--- src/rtl/router_pkg.sv ---
// Shared definitions for the 1x3 router: packet-control state encoding and
// header address constants.
package router_pkg;

    localparam int ADDR_W  = 2;
    localparam int STATE_W = 3;

    localparam logic [ADDR_W-1:0] INVALID_ADDR = 2'b11;

    typedef enum logic [STATE_W-1:0] {
        DECODE_ADDRESS     = 3'd0,
        LOAD_FIRST_DATA    = 3'd1,
        LOAD_DATA          = 3'd2,
        LOAD_PARITY        = 3'd3,
        FIFO_FULL_STATE    = 3'd4,
        LOAD_AFTER_FULL    = 3'd5,
        WAIT_TILL_EMPTY    = 3'd6,
        CHECK_PARITY_ERROR = 3'd7
    } state_t;

    // Picks the per-port flag addressed by a destination; the invalid
    // address has no port behind it and always reads as 0.
    function automatic logic port_flag(input logic [2:0] flags,
                                       input logic [ADDR_W-1:0] addr);
        logic r;
        r = 1'b0;
        case (addr)
            2'd0:    r = flags[0];
            2'd1:    r = flags[1];
            2'd2:    r = flags[2];
            default: r = 1'b0;
        endcase
        return r;
    endfunction

endpackage

--- src/rtl/router_fsm.sv ---
// Packet-control FSM for the 1x3 router: sequences header decode, payload,
// FIFO-full stall and parity phases; all strobes are Moore decodes of state.
module router_fsm
    import router_pkg::*;
(
    input  logic              clock,
    input  logic              resetn,
    input  logic              pkt_valid,
    input  logic [ADDR_W-1:0] data_in,
    input  logic              fifo_full,
    input  logic              fifo_empty_0,
    input  logic              fifo_empty_1,
    input  logic              fifo_empty_2,
    input  logic              soft_reset_0,
    input  logic              soft_reset_1,
    input  logic              soft_reset_2,
    input  logic              parity_done,
    input  logic              low_pkt_valid,
    output logic [ADDR_W-1:0] dest_addr,
    output logic              detect_add,
    output logic              lfd_state,
    output logic              ld_state,
    output logic              laf_state,
    output logic              full_state,
    output logic              write_enb_reg,
    output logic              rst_int_reg,
    output logic              busy
);

    state_t            r_state;
    logic [ADDR_W-1:0] r_dest_addr;

    logic [2:0] w_fifo_empty;
    logic [2:0] w_soft_reset;
    logic       w_soft_reset_sel;
    logic       w_hdr_valid;
    logic       w_hdr_port_empty;
    logic       w_dest_port_empty;

    assign w_fifo_empty = {fifo_empty_2, fifo_empty_1, fifo_empty_0};
    assign w_soft_reset = {soft_reset_2, soft_reset_1, soft_reset_0};

    // Only the timeout of the port this packet is bound for may abort it.
    assign w_soft_reset_sel  = port_flag(w_soft_reset, r_dest_addr);
    assign w_hdr_valid       = pkt_valid && (data_in != INVALID_ADDR);
    assign w_hdr_port_empty  = port_flag(w_fifo_empty, data_in);
    assign w_dest_port_empty = port_flag(w_fifo_empty, r_dest_addr);

    always_ff @(posedge clock) begin
        if (!resetn) begin
            r_state     <= DECODE_ADDRESS;
            r_dest_addr <= '0;
        end else if (w_soft_reset_sel) begin
            r_state <= DECODE_ADDRESS;
        end else begin
            case (r_state)
                DECODE_ADDRESS: begin
                    if (w_hdr_valid) begin
                        r_dest_addr <= data_in;
                        r_state     <= w_hdr_port_empty ? LOAD_FIRST_DATA
                                                        : WAIT_TILL_EMPTY;
                    end
                end
                LOAD_FIRST_DATA: r_state <= LOAD_DATA;
                LOAD_DATA: begin
                    // A full FIFO wins over end-of-packet so the last byte is not lost.
                    if (fifo_full)
                        r_state <= FIFO_FULL_STATE;
                    else if (!pkt_valid)
                        r_state <= LOAD_PARITY;
                end
                FIFO_FULL_STATE: begin
                    if (!fifo_full)
                        r_state <= LOAD_AFTER_FULL;
                end
                LOAD_AFTER_FULL: begin
                    if (parity_done)
                        r_state <= DECODE_ADDRESS;
                    else if (low_pkt_valid)
                        r_state <= LOAD_PARITY;
                    else
                        r_state <= LOAD_DATA;
                end
                LOAD_PARITY: r_state <= CHECK_PARITY_ERROR;
                CHECK_PARITY_ERROR: begin
                    r_state <= fifo_full ? FIFO_FULL_STATE : DECODE_ADDRESS;
                end
                WAIT_TILL_EMPTY: begin
                    if (w_dest_port_empty)
                        r_state <= LOAD_FIRST_DATA;
                end
                default: r_state <= DECODE_ADDRESS;
            endcase
        end
    end

    assign dest_addr     = r_dest_addr;
    assign detect_add    = (r_state == DECODE_ADDRESS);
    assign lfd_state     = (r_state == LOAD_FIRST_DATA);
    assign ld_state      = (r_state == LOAD_DATA);
    assign laf_state     = (r_state == LOAD_AFTER_FULL);
    assign full_state    = (r_state == FIFO_FULL_STATE);
    assign write_enb_reg = (r_state == LOAD_DATA) || (r_state == LOAD_PARITY) ||
                           (r_state == LOAD_AFTER_FULL);
    assign rst_int_reg   = (r_state == CHECK_PARITY_ERROR);
    assign busy          = !((r_state == DECODE_ADDRESS) || (r_state == LOAD_DATA));

endmodule

--- config.mk ---
export PLATFORM = asap7
export DESIGN_NAME = router_fsm
export DESIGN_NICKNAME = d
export VERILOG_FILES = /design/src/rtl/router_pkg.sv /design/src/rtl/router_fsm.sv
export SDC_FILE = /design/constraint.sdc
export NUM_CORES = 1
export LEC_CHECK = 0
export BUFFER_PORTS_ARGS = -buffer_cell BUFx2_ASAP7_75t_R
export CAP_MARGIN = 20
export CORE_MARGIN = 0.75
export CORE_UTILIZATION = 35
export CORNER = WC
export CTS_CLUSTER_DIAMETER = 40
export CTS_CLUSTER_SIZE = 28
export DETAILED_ROUTE_END_ITERATION = 16
export HOLD_SLACK_MARGIN = 3.0
export PLACE_DENSITY_LB_ADDON = 0.1
export SYNTH_ARGS = -nofsm -noshare
export SYNTH_HDL_FRONTEND = slang
export SYNTH_SLANG_ARGS = --single-unit
--- constraint.sdc ---
# times in ps, capacitances in fF
create_clock -name clock -period 450 [get_ports clock]
set_input_delay 67.5 -clock clock [delete_from_list [all_inputs] [get_ports clock]]
set_output_delay 67.5 -clock clock [all_outputs]
set_load 1 [all_outputs]
# Yosys cells after proc, flatten, opt, wreduce, memory -nomap -nowiden
# Index checks and enable logic that the tools add are counted.
op_classes:
  mux: 13
  reduce_logical: 11
  bitwise: 2
  n_eq_ne: 16
op_table:
  columns: ["cell", "n"]
  rows:
  - ["case mux 3 bit (8 select lines)", 1]
  - ["2-to-1 mux 3 bit", 7]
  - ["equality test 3 bit (second input constant)", 4]
  - ["case mux 1 bit (3 select lines)", 3]
  - ["equality test 3 x 2 -> 1 bit (second input constant)", 2]
  - ["!= test 2 bit (second input constant)", 3]
  - ["equality test 2 x 1 -> 1 bit (second input constant)", 2]
  - ["equality test 2 bit (second input constant)", 2]
  - ["logical NOT 2 bit", 2]
  - ["AND reduction 4 bit", 1]
  - ["equality test 3 x 1 -> 1 bit (second input constant)", 1]
  - ["logical NOT 3 bit", 1]
  - ["logical OR 1 bit", 3]
  - ["!= test 3 bit (second input constant)", 1]
  - ["AND reduction 3 bit", 1]
  - ["2-to-1 mux 2 bit", 1]
  - ["!= test 2 x 1 -> 1 bit (second input constant)", 1]
  - ["NOT 1 bit", 2]
  - ["OR reduction 2 bit", 1]
  - ["logical AND 1 bit", 1]
  - ["logical NOT 1 bit", 1]
  - ["2-to-1 mux 1 bit", 1]
totals:
  in_bits: 14
  reg_bits: 5
  out_inout_bits: 10

# Longest topological paths before layout
# Gate-level depths: netlist of run 1.
depth:
  ltp_word: 5
  depth_mapped: 8
  mapped_depth_nobuf: 5

# Worst setup path before layout of run 1
# OpenSTA, ideal clock, no wires.
synth_path:
  path_type: "flip-flop to flip-flop"
  startpoint: "register r_state[1]"
  endpoint: "register r_dest_addr[1] (netlist: dest_addr[1])"
  required_time_ps: 422.4
  synth_period_minus_slack_ps: 387.2
  stages_incl_launch_ff: 8
  t_arrival_ps: 359.6
  slack_ps: 62.8
  path_buffers: 2
  cell_sequence: "DFFHQNx1 -> BUFx2 -> INVx1 -> OR4x1 -> AO221x1 -> NAND2x1 -> OA211x2 -> BUFx2"
synth_via:
  elab_chain_cells: 2
synth_lines:
  columns: ["item", "line", "rtl"]
  rows:
  - ["from (decl)", "router_fsm.sv:30", "state_t r_state;"]
  - ["from (signal assigned)", "router_fsm.sv:60", "r_state <= w_hdr_port_empty ? LOAD_FIRST_DATA"]
  - ["from (signal assigned)", "router_fsm.sv:86", "r_state <= fifo_full ? FIFO_FULL_STATE : DECODE_ADDRESS;"]
  - ["logical NOT 3 bit", "router_fsm.sv:56", "case (r_state)"]
  - ["AND reduction 3 bit (no line)", null, null]
  - ["to (signal assigned)", "router_fsm.sv:59", "r_dest_addr <= data_in;"]
  - ["to (decl)", "router_fsm.sv:31", "logic [ADDR_W-1:0] r_dest_addr;"]
# No other way between the ends.
# A chain may end at the register's enable or synchronous reset.

# Final worst setup path of run 1
layout_path:
  startpoint: "register r_state[0]"
  endpoint: "output port write_enb_reg"
layout_via:
  elab_chain_cells: 3
  elab_cells_between_ends: 5
  classes_between: "eq/ne: 3; reduce/logical: 2"
layout_lines:
  columns: ["item", "line", "rtl"]
  rows:
  - ["equality test 3 x 2 -> 1 bit", "router_fsm.sv:103", "assign write_enb_reg = (r_state == LOAD_DATA) || (r_state == LOAD_PARITY) ||"]
  - ["logical OR 1 bit", "router_fsm.sv:103", null]
  - ["logical OR 1 bit *", "router_fsm.sv:103", null]
  - ["to (decl)", "router_fsm.sv:25", "output logic write_enb_reg,"]
# Mark *: on every way between the ends. The rest lies on a longest branch, timed or not.

==> flow_metrics.py, run 1 <==
metrics = {
    "place": {
        "half_perimeter_wire_length_after_detailed_placement_um": 124,
        "place_congestion": 0.495,
        "numPlacedInstances": 122,
        "port_buffers": 23,
    },
    "worst_setup_path": {
        "timing.critical_path.fanout_max": 7,
        "crit_arrival_ps": 343,
        "crit_path_cell_trace": "INVx1 -> AND3x1 -> AO21x1 -> BUFx2",
        "cp_capture_type": "primary output",
        "path_class": "reg2out",
        "regToRegStartpoint": "r_state[2]",
        "worst_r2r_path_depth": 4,
        "worst_ep_required_time_ps": 383,
        "critPathMaxStageDelay_ps": 114,
        "capture_point_of_the_worst_reg_to_reg_path": "r_state[1]",
        "cp_top_family": "flip-flops",
        "timing.critical_path.buf_inv": 2,
        "reg2reg_setup_slack_ps": 69,
        "worst_setup_path_start_kind": "flop",
        "worst_path_max_delay_cell": "DFFHQNx1",
    },
    "final_layout": {
        "mostFrequentLayoutCells": "28 x BUFx2, 13 x INVx1, 6 x AO21x1, 6 x OA211x2",
        "layout.cells.most_common": "BUFx2",
        "syn_to_final_growth_pct": 29.6,
        "insertedDiodeCount": 0,
        "instances_no_fill": 126,
        "drive_gt1_frac": 0.467,
        "num-nets-final": 107,
    },
    "min_path": {
        "hold_end": "r_state[0]",
        "hold_path.startpoint": "soft_reset_2",
        "whs_path_depth": 4,
        "hold_path.class": "in2reg",
    },
    "timing": {
        "hold_ws_ps": 74.2,
        "hold_violations": 0,
        "skew_ps": 2.59,
        "final_min_period_over_clock_period": 0.911,
        "setup-tns-final_ps": 0,
        "worst_slew_margin_rel": 0.591,
        "layout_min_cycle_time_ps": 410,
        "number_of_slew_limit_violations_in_the_final_report": 0,
        "max_freq_ghz": 2.44,
        "setup_viol_count_final": 0,
        "setup_repair_after_global_routing_missed_its_margin": "false",
        "worstMarginPinSlew_ps": 131,
    },
    "clock_network": {
        "cts_htree_levels": 1,
        "clock_tree_from_tritoncts": "done",
        "cts_inserted_buffers": 3,
        "clk_pin_slew_ps": 19,
        "cts_num_sinks": 5,
        "post-cts-setup-buffer-count": 0,
        "ctsRootBufferMaster": "BUFx2",
        "post_cts_resized": 0,
        "insertion_delay_ps": 52,
        "total_of_hold_buffers_inserted_after_clock_tree_synthesis": 0,
        "clock_path_buffers": 2,
    },
    "synth": {
        "netlist.area_leader.share": 0.191,
        "synth.top_cells.by_area": "DFFHQNx1 19%, OA211x2 9.2%, INVx1 7.5%",
        "ys_warnings": 1,
        "register_bit_count_reported_by_yosys": 5,
        "mappedNetlistNets": 86,
        "netlist_area_um2": 7.63,
        "synthesis.instances": 72,
        "synth_cell_types": 24,
        "synth_seq_area_share": 0.191,
        "synth.avg_cell_area_um2": 0.106,
        "synth.largest_area_cell": "DFFHQNx1",
    },
    "drt": {
        "num_vias": 701,
        "m4_wirelength_from_detailed_routing_um": 11,
        "first_pass_iters": 3,
        "drt-total-wl_um": 147,
        "avgRoutedWirePerCell_um": 1.17,
        "wl_m2_um": 57,
        "detail_route.vias_per_cell": 5.56,
        "wl_m3_um": 68,
        "ant_nets": 0,
        "drt_iter0_drc": 12,
        "detail_route.drc_violations": 0,
    },
    "grt": {
        "grt_overflow": 0,
        "grt_start_max_net_pins": 11,
        "grt_util_m2": 0.119,
        "global_route_wire_length_before_repair_um": 250,
        "grt_pass1_vias": 684,
        "use_m4": 0.0191,
        "overall_global_routing_usage": 0.0539,
        "gr-usage-m3": 0.0978,
        "top_usage_layer": "M2",
    },
    "floorplanning": {
        "rows": 17,
        "core-area_um2": 21.3,
        "chipWidth_um": 6.17,
        "floorplan.io_pins": 24,
        "die-height_um": 6.17,
        "floorplan.initialDensity": 0.358,
        "die_area_um2": 38.0,
    },
    "power_and_ir_drop": {
        "peak_vdd_ir_uv": 1980,
        "total_power_w": 0.0000612,
        "power.clock.fraction": 0.183,
        "power_frac_seq": 0.291,
        "switchingPower_w": 0.0000226,
        "power_switching_share": 0.370,
        "combPwrFrac": 0.526,
        "pwr_density_cell_nw_per_um2": 6190,
        "p_int_w": 0.0000385,
        "cellLeakagePower_nw": 114,
    },
    "flow_run": {
        "maxCapViolCount": 0,
    },
    "status": {
        "outcome": "finished, final reports clean",
    },
}
## kinds of logic (layout without fill, tap and decap cells)
| logic type | count (synthesis) | after routing | synth area share |
|---|---|---|---|
| AOI/OAI and AO/OA | 22 | 22 | 0.342 |
| adders and majority gates | 1 | 1 | 0.0172 |
| buffers and inverters | 22 | 42 | 0.184 |
| DFF | 5 | 5 | 0.191 |
| and+or+nand+nor | 22 | 22 | 0.266 |
## cell usage after synthesis
cell	n
BUFx6f	2
BUFx2	3
NAND2x2	1
AOI21x1	1
AND3x1	5
OR3x1	4
NAND2x1	3
AOI22x1	1
NOR2x1	2
AO32x1	1
OA211x2	6
INVx1	13
BUFx3	3
OR4x1	3
AO221x1	1
AO21x1	6
MAJx2	1
INVx2	1
DFFHQNx1	5
AND2x2	4
AO22x1	1
AOI221x1	2
OAI21x1	1
OA21x2	2
## registers in the layout, summed over array words and instances (netlist names)
| register | cells |
|---|---|
| dest_addr | 2 |
| r_state | 3 |
## worst reg2reg max path, delay by kind of cell (launching register included)
family	cells	stage delay, ps
AOI/OAI and AO/OA	2	120
DFF	1	125
and+or+nand+nor	2	128
## layer usage
metal / vias to the layer above / part of all wire
M7: - / 0
M6: 0 / 0
M5: 0 / 0.054
M4: 19 / 0.075
M3: 41 / 0.46
M2: 354 / 0.39
M1: 287 / -
## layout make-up
cell class,count,area (um^2)
clock buffer,4,0.292
sequential,5,1.46
fill,153,11.4
multi-input combinational,45,4.77
tap,34,0.991
inverter,14,0.627
timing repair buffer,24,1.75
## per-stage QoR
stage | utilization | area (um^2) | setup slack, ps
after floorplan | - | 7.63 | 62.8
after global placement | 0.450 | 9.59 | 73.0
after detailed placement | 0.450 | 9.59 | 73.3
after CTS | 0.464 | 9.89 | 37.9
after global routing | 0.464 | 9.89 | 25.8
final | 0.464 | 9.89 | 40.0
## power by group through the flow
stage / Sequential [W] / Combinational, W / Clock [W]
2_1_floorplan: 0.0000163 / 0.0000314 / 0
3_3_place_gp: 0.0000182 / 0.0000325 / 0
3_5_place_dp: 0.0000181 / 0.0000325 / 0
4_1_cts: 0.0000178 / 0.0000325 / 0.0000114
5_1_grt: 0.0000181 / 0.0000344 / 0.0000121
6_report: 0.0000178 / 0.0000322 / 0.0000112
## worst max-delay path by stage
stage,from,endpoint,slack [ps],depth (start not counted)
2_1_floorplan,r_state[1],dest_addr[1],63,7
3_3_place_gp,r_state[0],r_state[2],73,5
3_5_place_dp,r_state[2],r_state[2],73,4
4_1_cts,r_state[0],write_enb_reg,38,4
5_1_grt,r_state[0],write_enb_reg,26,4
6_report,r_state[0],write_enb_reg,40,4
No activity file was read; power rests on OpenSTA's default activity.
==> run 2, diff against run 1 <==
CTS_BUF_LIST = BUFx4_ASAP7_75t_R BUFx8_ASAP7_75t_R   (was default)
==> run 2 against run 1 <==
  * Sequential power hardly changed
  * Register-to-register slack better by 2 ps
  * Cell count unchanged
  * Combinational power is essentially flat
==> flow_metrics.py, run 2 (synthesis gave the netlist of run 1 again) <==
metrics = {
    "place": {
        "place_congestion": 0.495,
        "dpl_cell_area_um2": 9.59,
        "half_perimeter_wire_length_after_detailed_placement_um": 124,
        "place_worst_setup_slack_ps": 73.3,
        "port_buffers": 23,
    },
    "timing": {
        "setup-tns-final_ps": 0,
        "number_of_slew_limit_violations_in_the_final_report": 0,
        "worstMarginPinSlew_ps": 133,
        "layout_min_cycle_time_ps": 422,
        "setup_repair_after_global_routing_missed_its_margin": "false",
        "setup_viol_count_final": 0,
        "hold_violations": 0,
        "hold_ws_ps": 63.7,
        "skew_ps": 1.33,
        "worst_slew_margin_rel": 0.583,
        "final_min_period_over_clock_period": 0.939,
        "max_freq_ghz": 2.37,
        "setup_ws_ps": 27.7,
    },
    "clock_network": {
        "total_of_hold_buffers_inserted_after_clock_tree_synthesis": 0,
        "clock_tree_from_tritoncts": "done",
        "post-cts-setup-buffer-count": 0,
        "insertion_delay_ps": 64,
        "clk_pin_slew_ps": 17,
        "cts_num_sinks": 5,
        "post_cts_resized": 0,
        "clock_path_buffers": 2,
        "cts_inserted_buffers": 3,
        "ctsRootBufferMaster": "BUFx4",
        "cts_htree_levels": 1,
    },
    "drt": {
        "detail_route.drc_violations": 0,
        "num_vias": 706,
        "first_pass_iters": 2,
        "drt-total-wl_um": 147,
        "m4_wirelength_from_detailed_routing_um": 10,
        "avgRoutedWirePerCell_um": 1.17,
        "drt_iter0_drc": 12,
        "wl_m2_um": 59,
        "wl_m3_um": 69,
        "detail_route.vias_per_cell": 5.60,
        "ant_nets": 0,
    },
    "power_and_ir_drop": {
        "pwr_density_cell_nw_per_um2": 6670,
        "switchingPower_w": 0.0000227,
        "peak_vdd_ir_uv": 2480,
        "cellLeakagePower_nw": 117,
        "p_int_w": 0.0000439,
        "power_switching_share": 0.340,
        "power.clock.fraction": 0.249,
        "power_frac_seq": 0.268,
        "combPwrFrac": 0.482,
    },
    "worst_setup_path": {
        "timing.critical_path.fanout_max": 7,
        "cp_capture_type": "primary output",
        "worst_setup_path_start_kind": "flop",
        "worst_ep_required_time_ps": 383,
        "path_class": "reg2out",
        "crit_arrival_ps": 355,
    },
    "floorplanning": {
        "die_area_um2": 38.0,
        "rows": 17,
        "die-height_um": 6.17,
        "core-area_um2": 21.3,
        "chipWidth_um": 6.17,
        "floorplan.initialDensity": 0.358,
        "floorplan.io_pins": 24,
    },
    "final_layout": {
        "syn_to_final_growth_pct": 31.2,
        "drive_gt1_frac": 0.467,
        "mostFrequentLayoutCells": "24 x BUFx2, 13 x INVx1, 6 x AO21x1, 6 x OA211x2",
        "postLayoutCellArea_um2": 10.0,
        "num-nets-final": 107,
        "layout.cells.most_common": "BUFx2",
        "largest_register_ff_count": 3,
        "final_core_util": 0.469,
        "fillers": 151,
        "insertedDiodeCount": 0,
        "multiInputGateArea_um2": 4.77,
        "regMostFlops": "r_state",
        "layout.area.seq_um2": 1.46,
    },
    "min_path": {
        "hold_path.class": "in2reg",
    },
    "grt": {
        "grt_start_max_net_pins": 11,
        "overall_global_routing_usage": 0.0539,
        "grt_pass1_vias": 684,
        "grt_overflow": 0,
        "global_route_wire_length_before_repair_um": 250,
    },
    "status": {
        "outcome": "finished, final reports clean",
    },
    "flow_run": {
        "maxCapViolCount": 0,
    },
}
run 2: routing by layer:
layer	global-route usage	up-vias	part of all wire
M7	0	-	0
M6	0	0	0
M5	0.0297	0	0.054
M4	0.0191	19	0.068
M3	0.0978	38	0.47
M2	0.119	362	0.40
M1	-	287	-
run 2: worst paths after layout:
path,startpoint,endpoint,slack (ps),cells after the start
min reg2reg,dest_addr[0],dest_addr[0],143,2
max,r_state[0],write_enb_reg,28,4
min,data_in[0],dest_addr[0],64,2
max reg2reg,r_state[2],r_state[1],71,4
run 2: power by group through the flow:
stage | clock network, W | registers, W | logic, W
3_3_place_gp | 0 | 0.0000182 | 0.0000325
6_report | 0.0000166 | 0.0000179 | 0.0000322
3_5_place_dp | 0 | 0.0000181 | 0.0000325
4_1_cts | 0.0000169 | 0.0000178 | 0.0000325
2_1_floorplan | 0 | 0.0000163 | 0.0000314
5_1_grt | 0.0000175 | 0.0000181 | 0.0000344
run 2: critical path, stage by stage (launching register included):
cell and delay (ps):
DFFHQNx1 114, INVx1 66, AND3x1 55, AO21x1 26, BUFx2 28
run 2: final cells by class:
class | count | area share
clock buffers | 4 | 0.0408
inverters | 14 | 0.0627
multi-input cells | 45 | 0.477
flip-flops and latches | 5 | 0.146
well taps | 34 | 0.0991
repair buffers | 24 | 0.175
run 2: stage by stage:
stage | instances | power, W
after floorplan | 72 | 0.0000477
after global placement | 122 | 0.0000506
after detailed placement | 122 | 0.0000505
after CTS | 126 | 0.0000672
after global routing | 126 | 0.0000701
final | 126 | 0.0000667
==> run 3, diff against run 2 <==
ABC_AREA = 1   (was default)
CORE_ASPECT_RATIO = 1.75   (was default)
==> run 3 against run 2 <==
  * Register-to-register slack improved by 11 ps
  * Maximum frequency shrank 2.2%
  * Clock skew rose by 0.27 ps
  * Cell count rose by 43%
  * Wire length rose by 41%
  * Sequential share of layout area decreased by 4.7 points
  * Worst setup slack got worse by 9.7 ps
  * Hold slack got worse by 17 ps
  * Die area is 46% higher
  * Via count is 10% higher
==> flow_metrics.py, run 3 <==
metrics = {
    "timing": {
        "setup-tns-final_ps": 0,
        "max_freq_ghz": 2.31,
        "setup_viol_count_final": 0,
        "number_of_slew_limit_violations_in_the_final_report": 0,
        "layout_min_cycle_time_ps": 432,
        "skew_ps": 1.60,
        "setup_repair_after_global_routing_missed_its_margin": "false",
        "hold_ws_ps": 46.5,
        "worst_slew_margin_rel": 0.449,
        "hold_violations": 0,
        "worstMarginPinSlew_ps": 176,
        "final_min_period_over_clock_period": 0.960,
    },
    "status": {
        "outcome": "finished, final reports clean",
    },
    "worst_setup_path": {
        "critPathMaxStageDelay_ps": 145,
        "worst_r2r_path_depth": 6,
        "cp_capture_type": "primary output",
        "worst_setup_path_start_kind": "flop",
        "crit_path_cell_trace": "NOR2x1 -> AND2x4 -> AO21x1 -> BUFx2",
        "timing.critical_path.fanout_max": 8,
        "reg2reg_setup_slack_ps": 82,
        "worst_path_max_delay_cell": "DFFHQNx1",
        "regToRegStartpoint": "r_state[0]",
        "path_class": "reg2out",
        "capture_point_of_the_worst_reg_to_reg_path": "r_state[1]",
        "crit_arrival_ps": 365,
        "worst_ep_required_time_ps": 383,
    },
    "final_layout": {
        "regMostFlops": "r_state",
        "drive_gt1_frac": 0.363,
        "mostFrequentLayoutCells": "25 x BUFx2, 15 x INVx1, 14 x NAND2x1, 12 x NOR2x1, 9 x AOI21x1",
        "insertedDiodeCount": 0,
        "syn_to_final_growth_pct": 21.9,
        "num-nets-final": 139,
        "multiInputGateArea_um2": 8.41,
        "instances_no_fill": 180,
        "fillers": 193,
        "layout.cells.most_common": "BUFx2",
        "layout.area.seq_um2": 1.46,
        "largest_register_ff_count": 3,
    },
    "synth": {
        "synth_cell_types": 24,
        "synth_seq_area_share": 0.120,
        "synth_compound_area_frac": 0.200,
        "synth.avg_cell_area_um2": 0.122,
        "synthMostInstantiatedCell": "INVx1",
        "mappedNetlistNets": 114,
        "largest_family_of_logic_cells_by_synthesized_area": "simple AND/OR/NAND/NOR gates",
        "synth.largest_area_cell": "DFFHQNx1",
        "yosys_most_used_dff": "DFFHQNx1",
        "postSynth.asyncResetShare": 0,
        "synthesis.instances": 100,
        "netlist.area_leader.share": 0.120,
        "register_bit_count_reported_by_yosys": 5,
        "synth_commonest_cells": "15 x INVx1, 14 x NAND2x1, 12 x NOR2x1",
        "post_synth_fa_ha_maj_area_fraction": 0,
        "synth.top_cells.by_area": "DFFHQNx1 12%, NAND3x1 11%, NAND2x1 10%",
        "simple_logic_cell_fraction_of_the_synthesized_area": 0.492,
        "synth-xor-area-share": 0,
        "netlist_area_um2": 12.2,
        "ys_warnings": 1,
    },
    "floorplanning": {
        "die-height_um": 9.30,
        "rows": 28,
        "floorplan.initialDensity": 0.363,
        "die_area_um2": 55.4,
        "chipWidth_um": 5.96,
        "floorplan.io_pins": 24,
        "core-area_um2": 33.5,
    },
    "place": {
        "place_congestion": 0.511,
        "port_buffers": 23,
        "numPlacedInstances": 176,
        "half_perimeter_wire_length_after_detailed_placement_um": 197,
    },
    "clock_network": {
        "clk_pin_slew_ps": 17,
        "insertion_delay_ps": 64,
        "cts_num_sinks": 5,
        "cts_htree_levels": 1,
        "total_of_hold_buffers_inserted_after_clock_tree_synthesis": 0,
        "post-cts-setup-buffer-count": 0,
        "cts_inserted_buffers": 3,
        "post_cts_resized": 0,
        "ctsRootBufferMaster": "BUFx4",
        "clock_path_buffers": 2,
        "clock_tree_from_tritoncts": "done",
    },
    "grt": {
        "grt_pass1_vias": 845,
        "grt_start_max_net_pins": 9,
        "overall_global_routing_usage": 0.0528,
        "global_route_wire_length_before_repair_um": 361,
        "grt_overflow": 0,
    },
    "power_and_ir_drop": {
        "pwr_density_cell_nw_per_um2": 4410,
        "cellLeakagePower_nw": 170,
        "peak_vdd_ir_uv": 1330,
        "total_power_w": 0.0000654,
    },
    "drt": {
        "num_vias": 778,
        "first_pass_iters": 2,
        "detail_route.vias_per_cell": 4.32,
        "drt_iter0_drc": 10,
        "avgRoutedWirePerCell_um": 1.15,
        "detail_route.drc_violations": 0,
        "ant_nets": 0,
        "drt-total-wl_um": 207,
    },
    "min_path": {
        "hold_path.class": "in2reg",
        "hold_path.startpoint": "resetn",
        "hold_end": "dest_addr[1]",
        "whs_path_depth": 3,
    },
    "flow_run": {
        "maxCapViolCount": 0,
    },
}
-- run 3: cell types whose count changed in the layout (fill, tap and decap cells not counted), moves of 4 or more --
cell / before / now
NAND2x1: 3 / 14
NOR2x1: 2 / 12
AOI21x1: 1 / 9
NAND3x1: 0 / 8
OA211x2: 6 / 0
OAI21x1: 1 / 6
AND3x1: 5 / 1
NOR3x1: 0 / 4
OR3x1: 4 / 0
-- run 3: logic make-up (layout without fill, tap and decap cells) --
group,Yosys count,in the layout
and+or+nand+nor,49,49
buffers and inverters,25,49
AOI/OAI and AO/OA,21,21
DFF,5,5
-- run 3: report_power, final --
part	leakage [nW]	internal [W]	total [W]	switching (W)
logic	150	0.0000137	0.0000327	0.0000188
registers	13.1	0.0000123	0.0000163	0.00000399
clock network	6.60	0.0000123	0.0000164	0.00000409
total	170	0.0000383	0.0000654	0.0000269
-- run 3: final cells by class --
type / count / share of cell area
Multi-Input combinational cell: 70 / 0.567
Timing Repair Buffer: 25 / 0.123
Tap cell: 56 / 0.110
Sequential cell: 5 / 0.0983
Inverter: 20 / 0.0737
Clock buffer: 4 / 0.0275
-- run 3: critical path: cells and delay by family (launching register included) --
kind            cells  cell delay [ps]
compound gates      1               33
buf+inv             1               30
flops               1              145
simple gates        2               92
-- run 3: how the worst max path moves through the flow --
stage | from | end | slack [ps] | depth (start not counted)
final | r_state[0] | write_enb_reg | 18 | 4
after global routing | r_state[0] | write_enb_reg | 10 | 4
after CTS | r_state[0] | write_enb_reg | 17 | 4
after detailed placement | r_state[0] | r_state[1] | 76 | 6
after global placement | r_state[0] | r_state[0] | 79 | 7
after floorplan | dest_addr[1] | r_state[1] | 155 | 7
-- run 3: stage by stage --
stage / worst slack [ps] / cell area (um^2) / utilization
2_1_floorplan: 155 / 12.2 / -
3_3_place_gp: 78.7 / 14.4 / 0.431
3_5_place_dp: 75.8 / 14.4 / 0.431
4_1_cts: 16.6 / 14.8 / 0.443
5_1_grt: 10.5 / 14.8 / 0.443
6_report: 18.0 / 14.8 / 0.443
-- run 3: routing by layer --
| metal | routed length, um | vias up | global-route usage |
|---|---|---|---|
| M7 | 0 | - | 0 |
| M6 | 0 | 0 | 0 |
| M5 | 7 | 0 | 0.0208 |
| M4 | 13 | 10 | 0.0149 |
| M3 | 121 | 31 | 0.129 |
| M2 | 64 | 377 | 0.0846 |
| M1 | - | 360 | - |
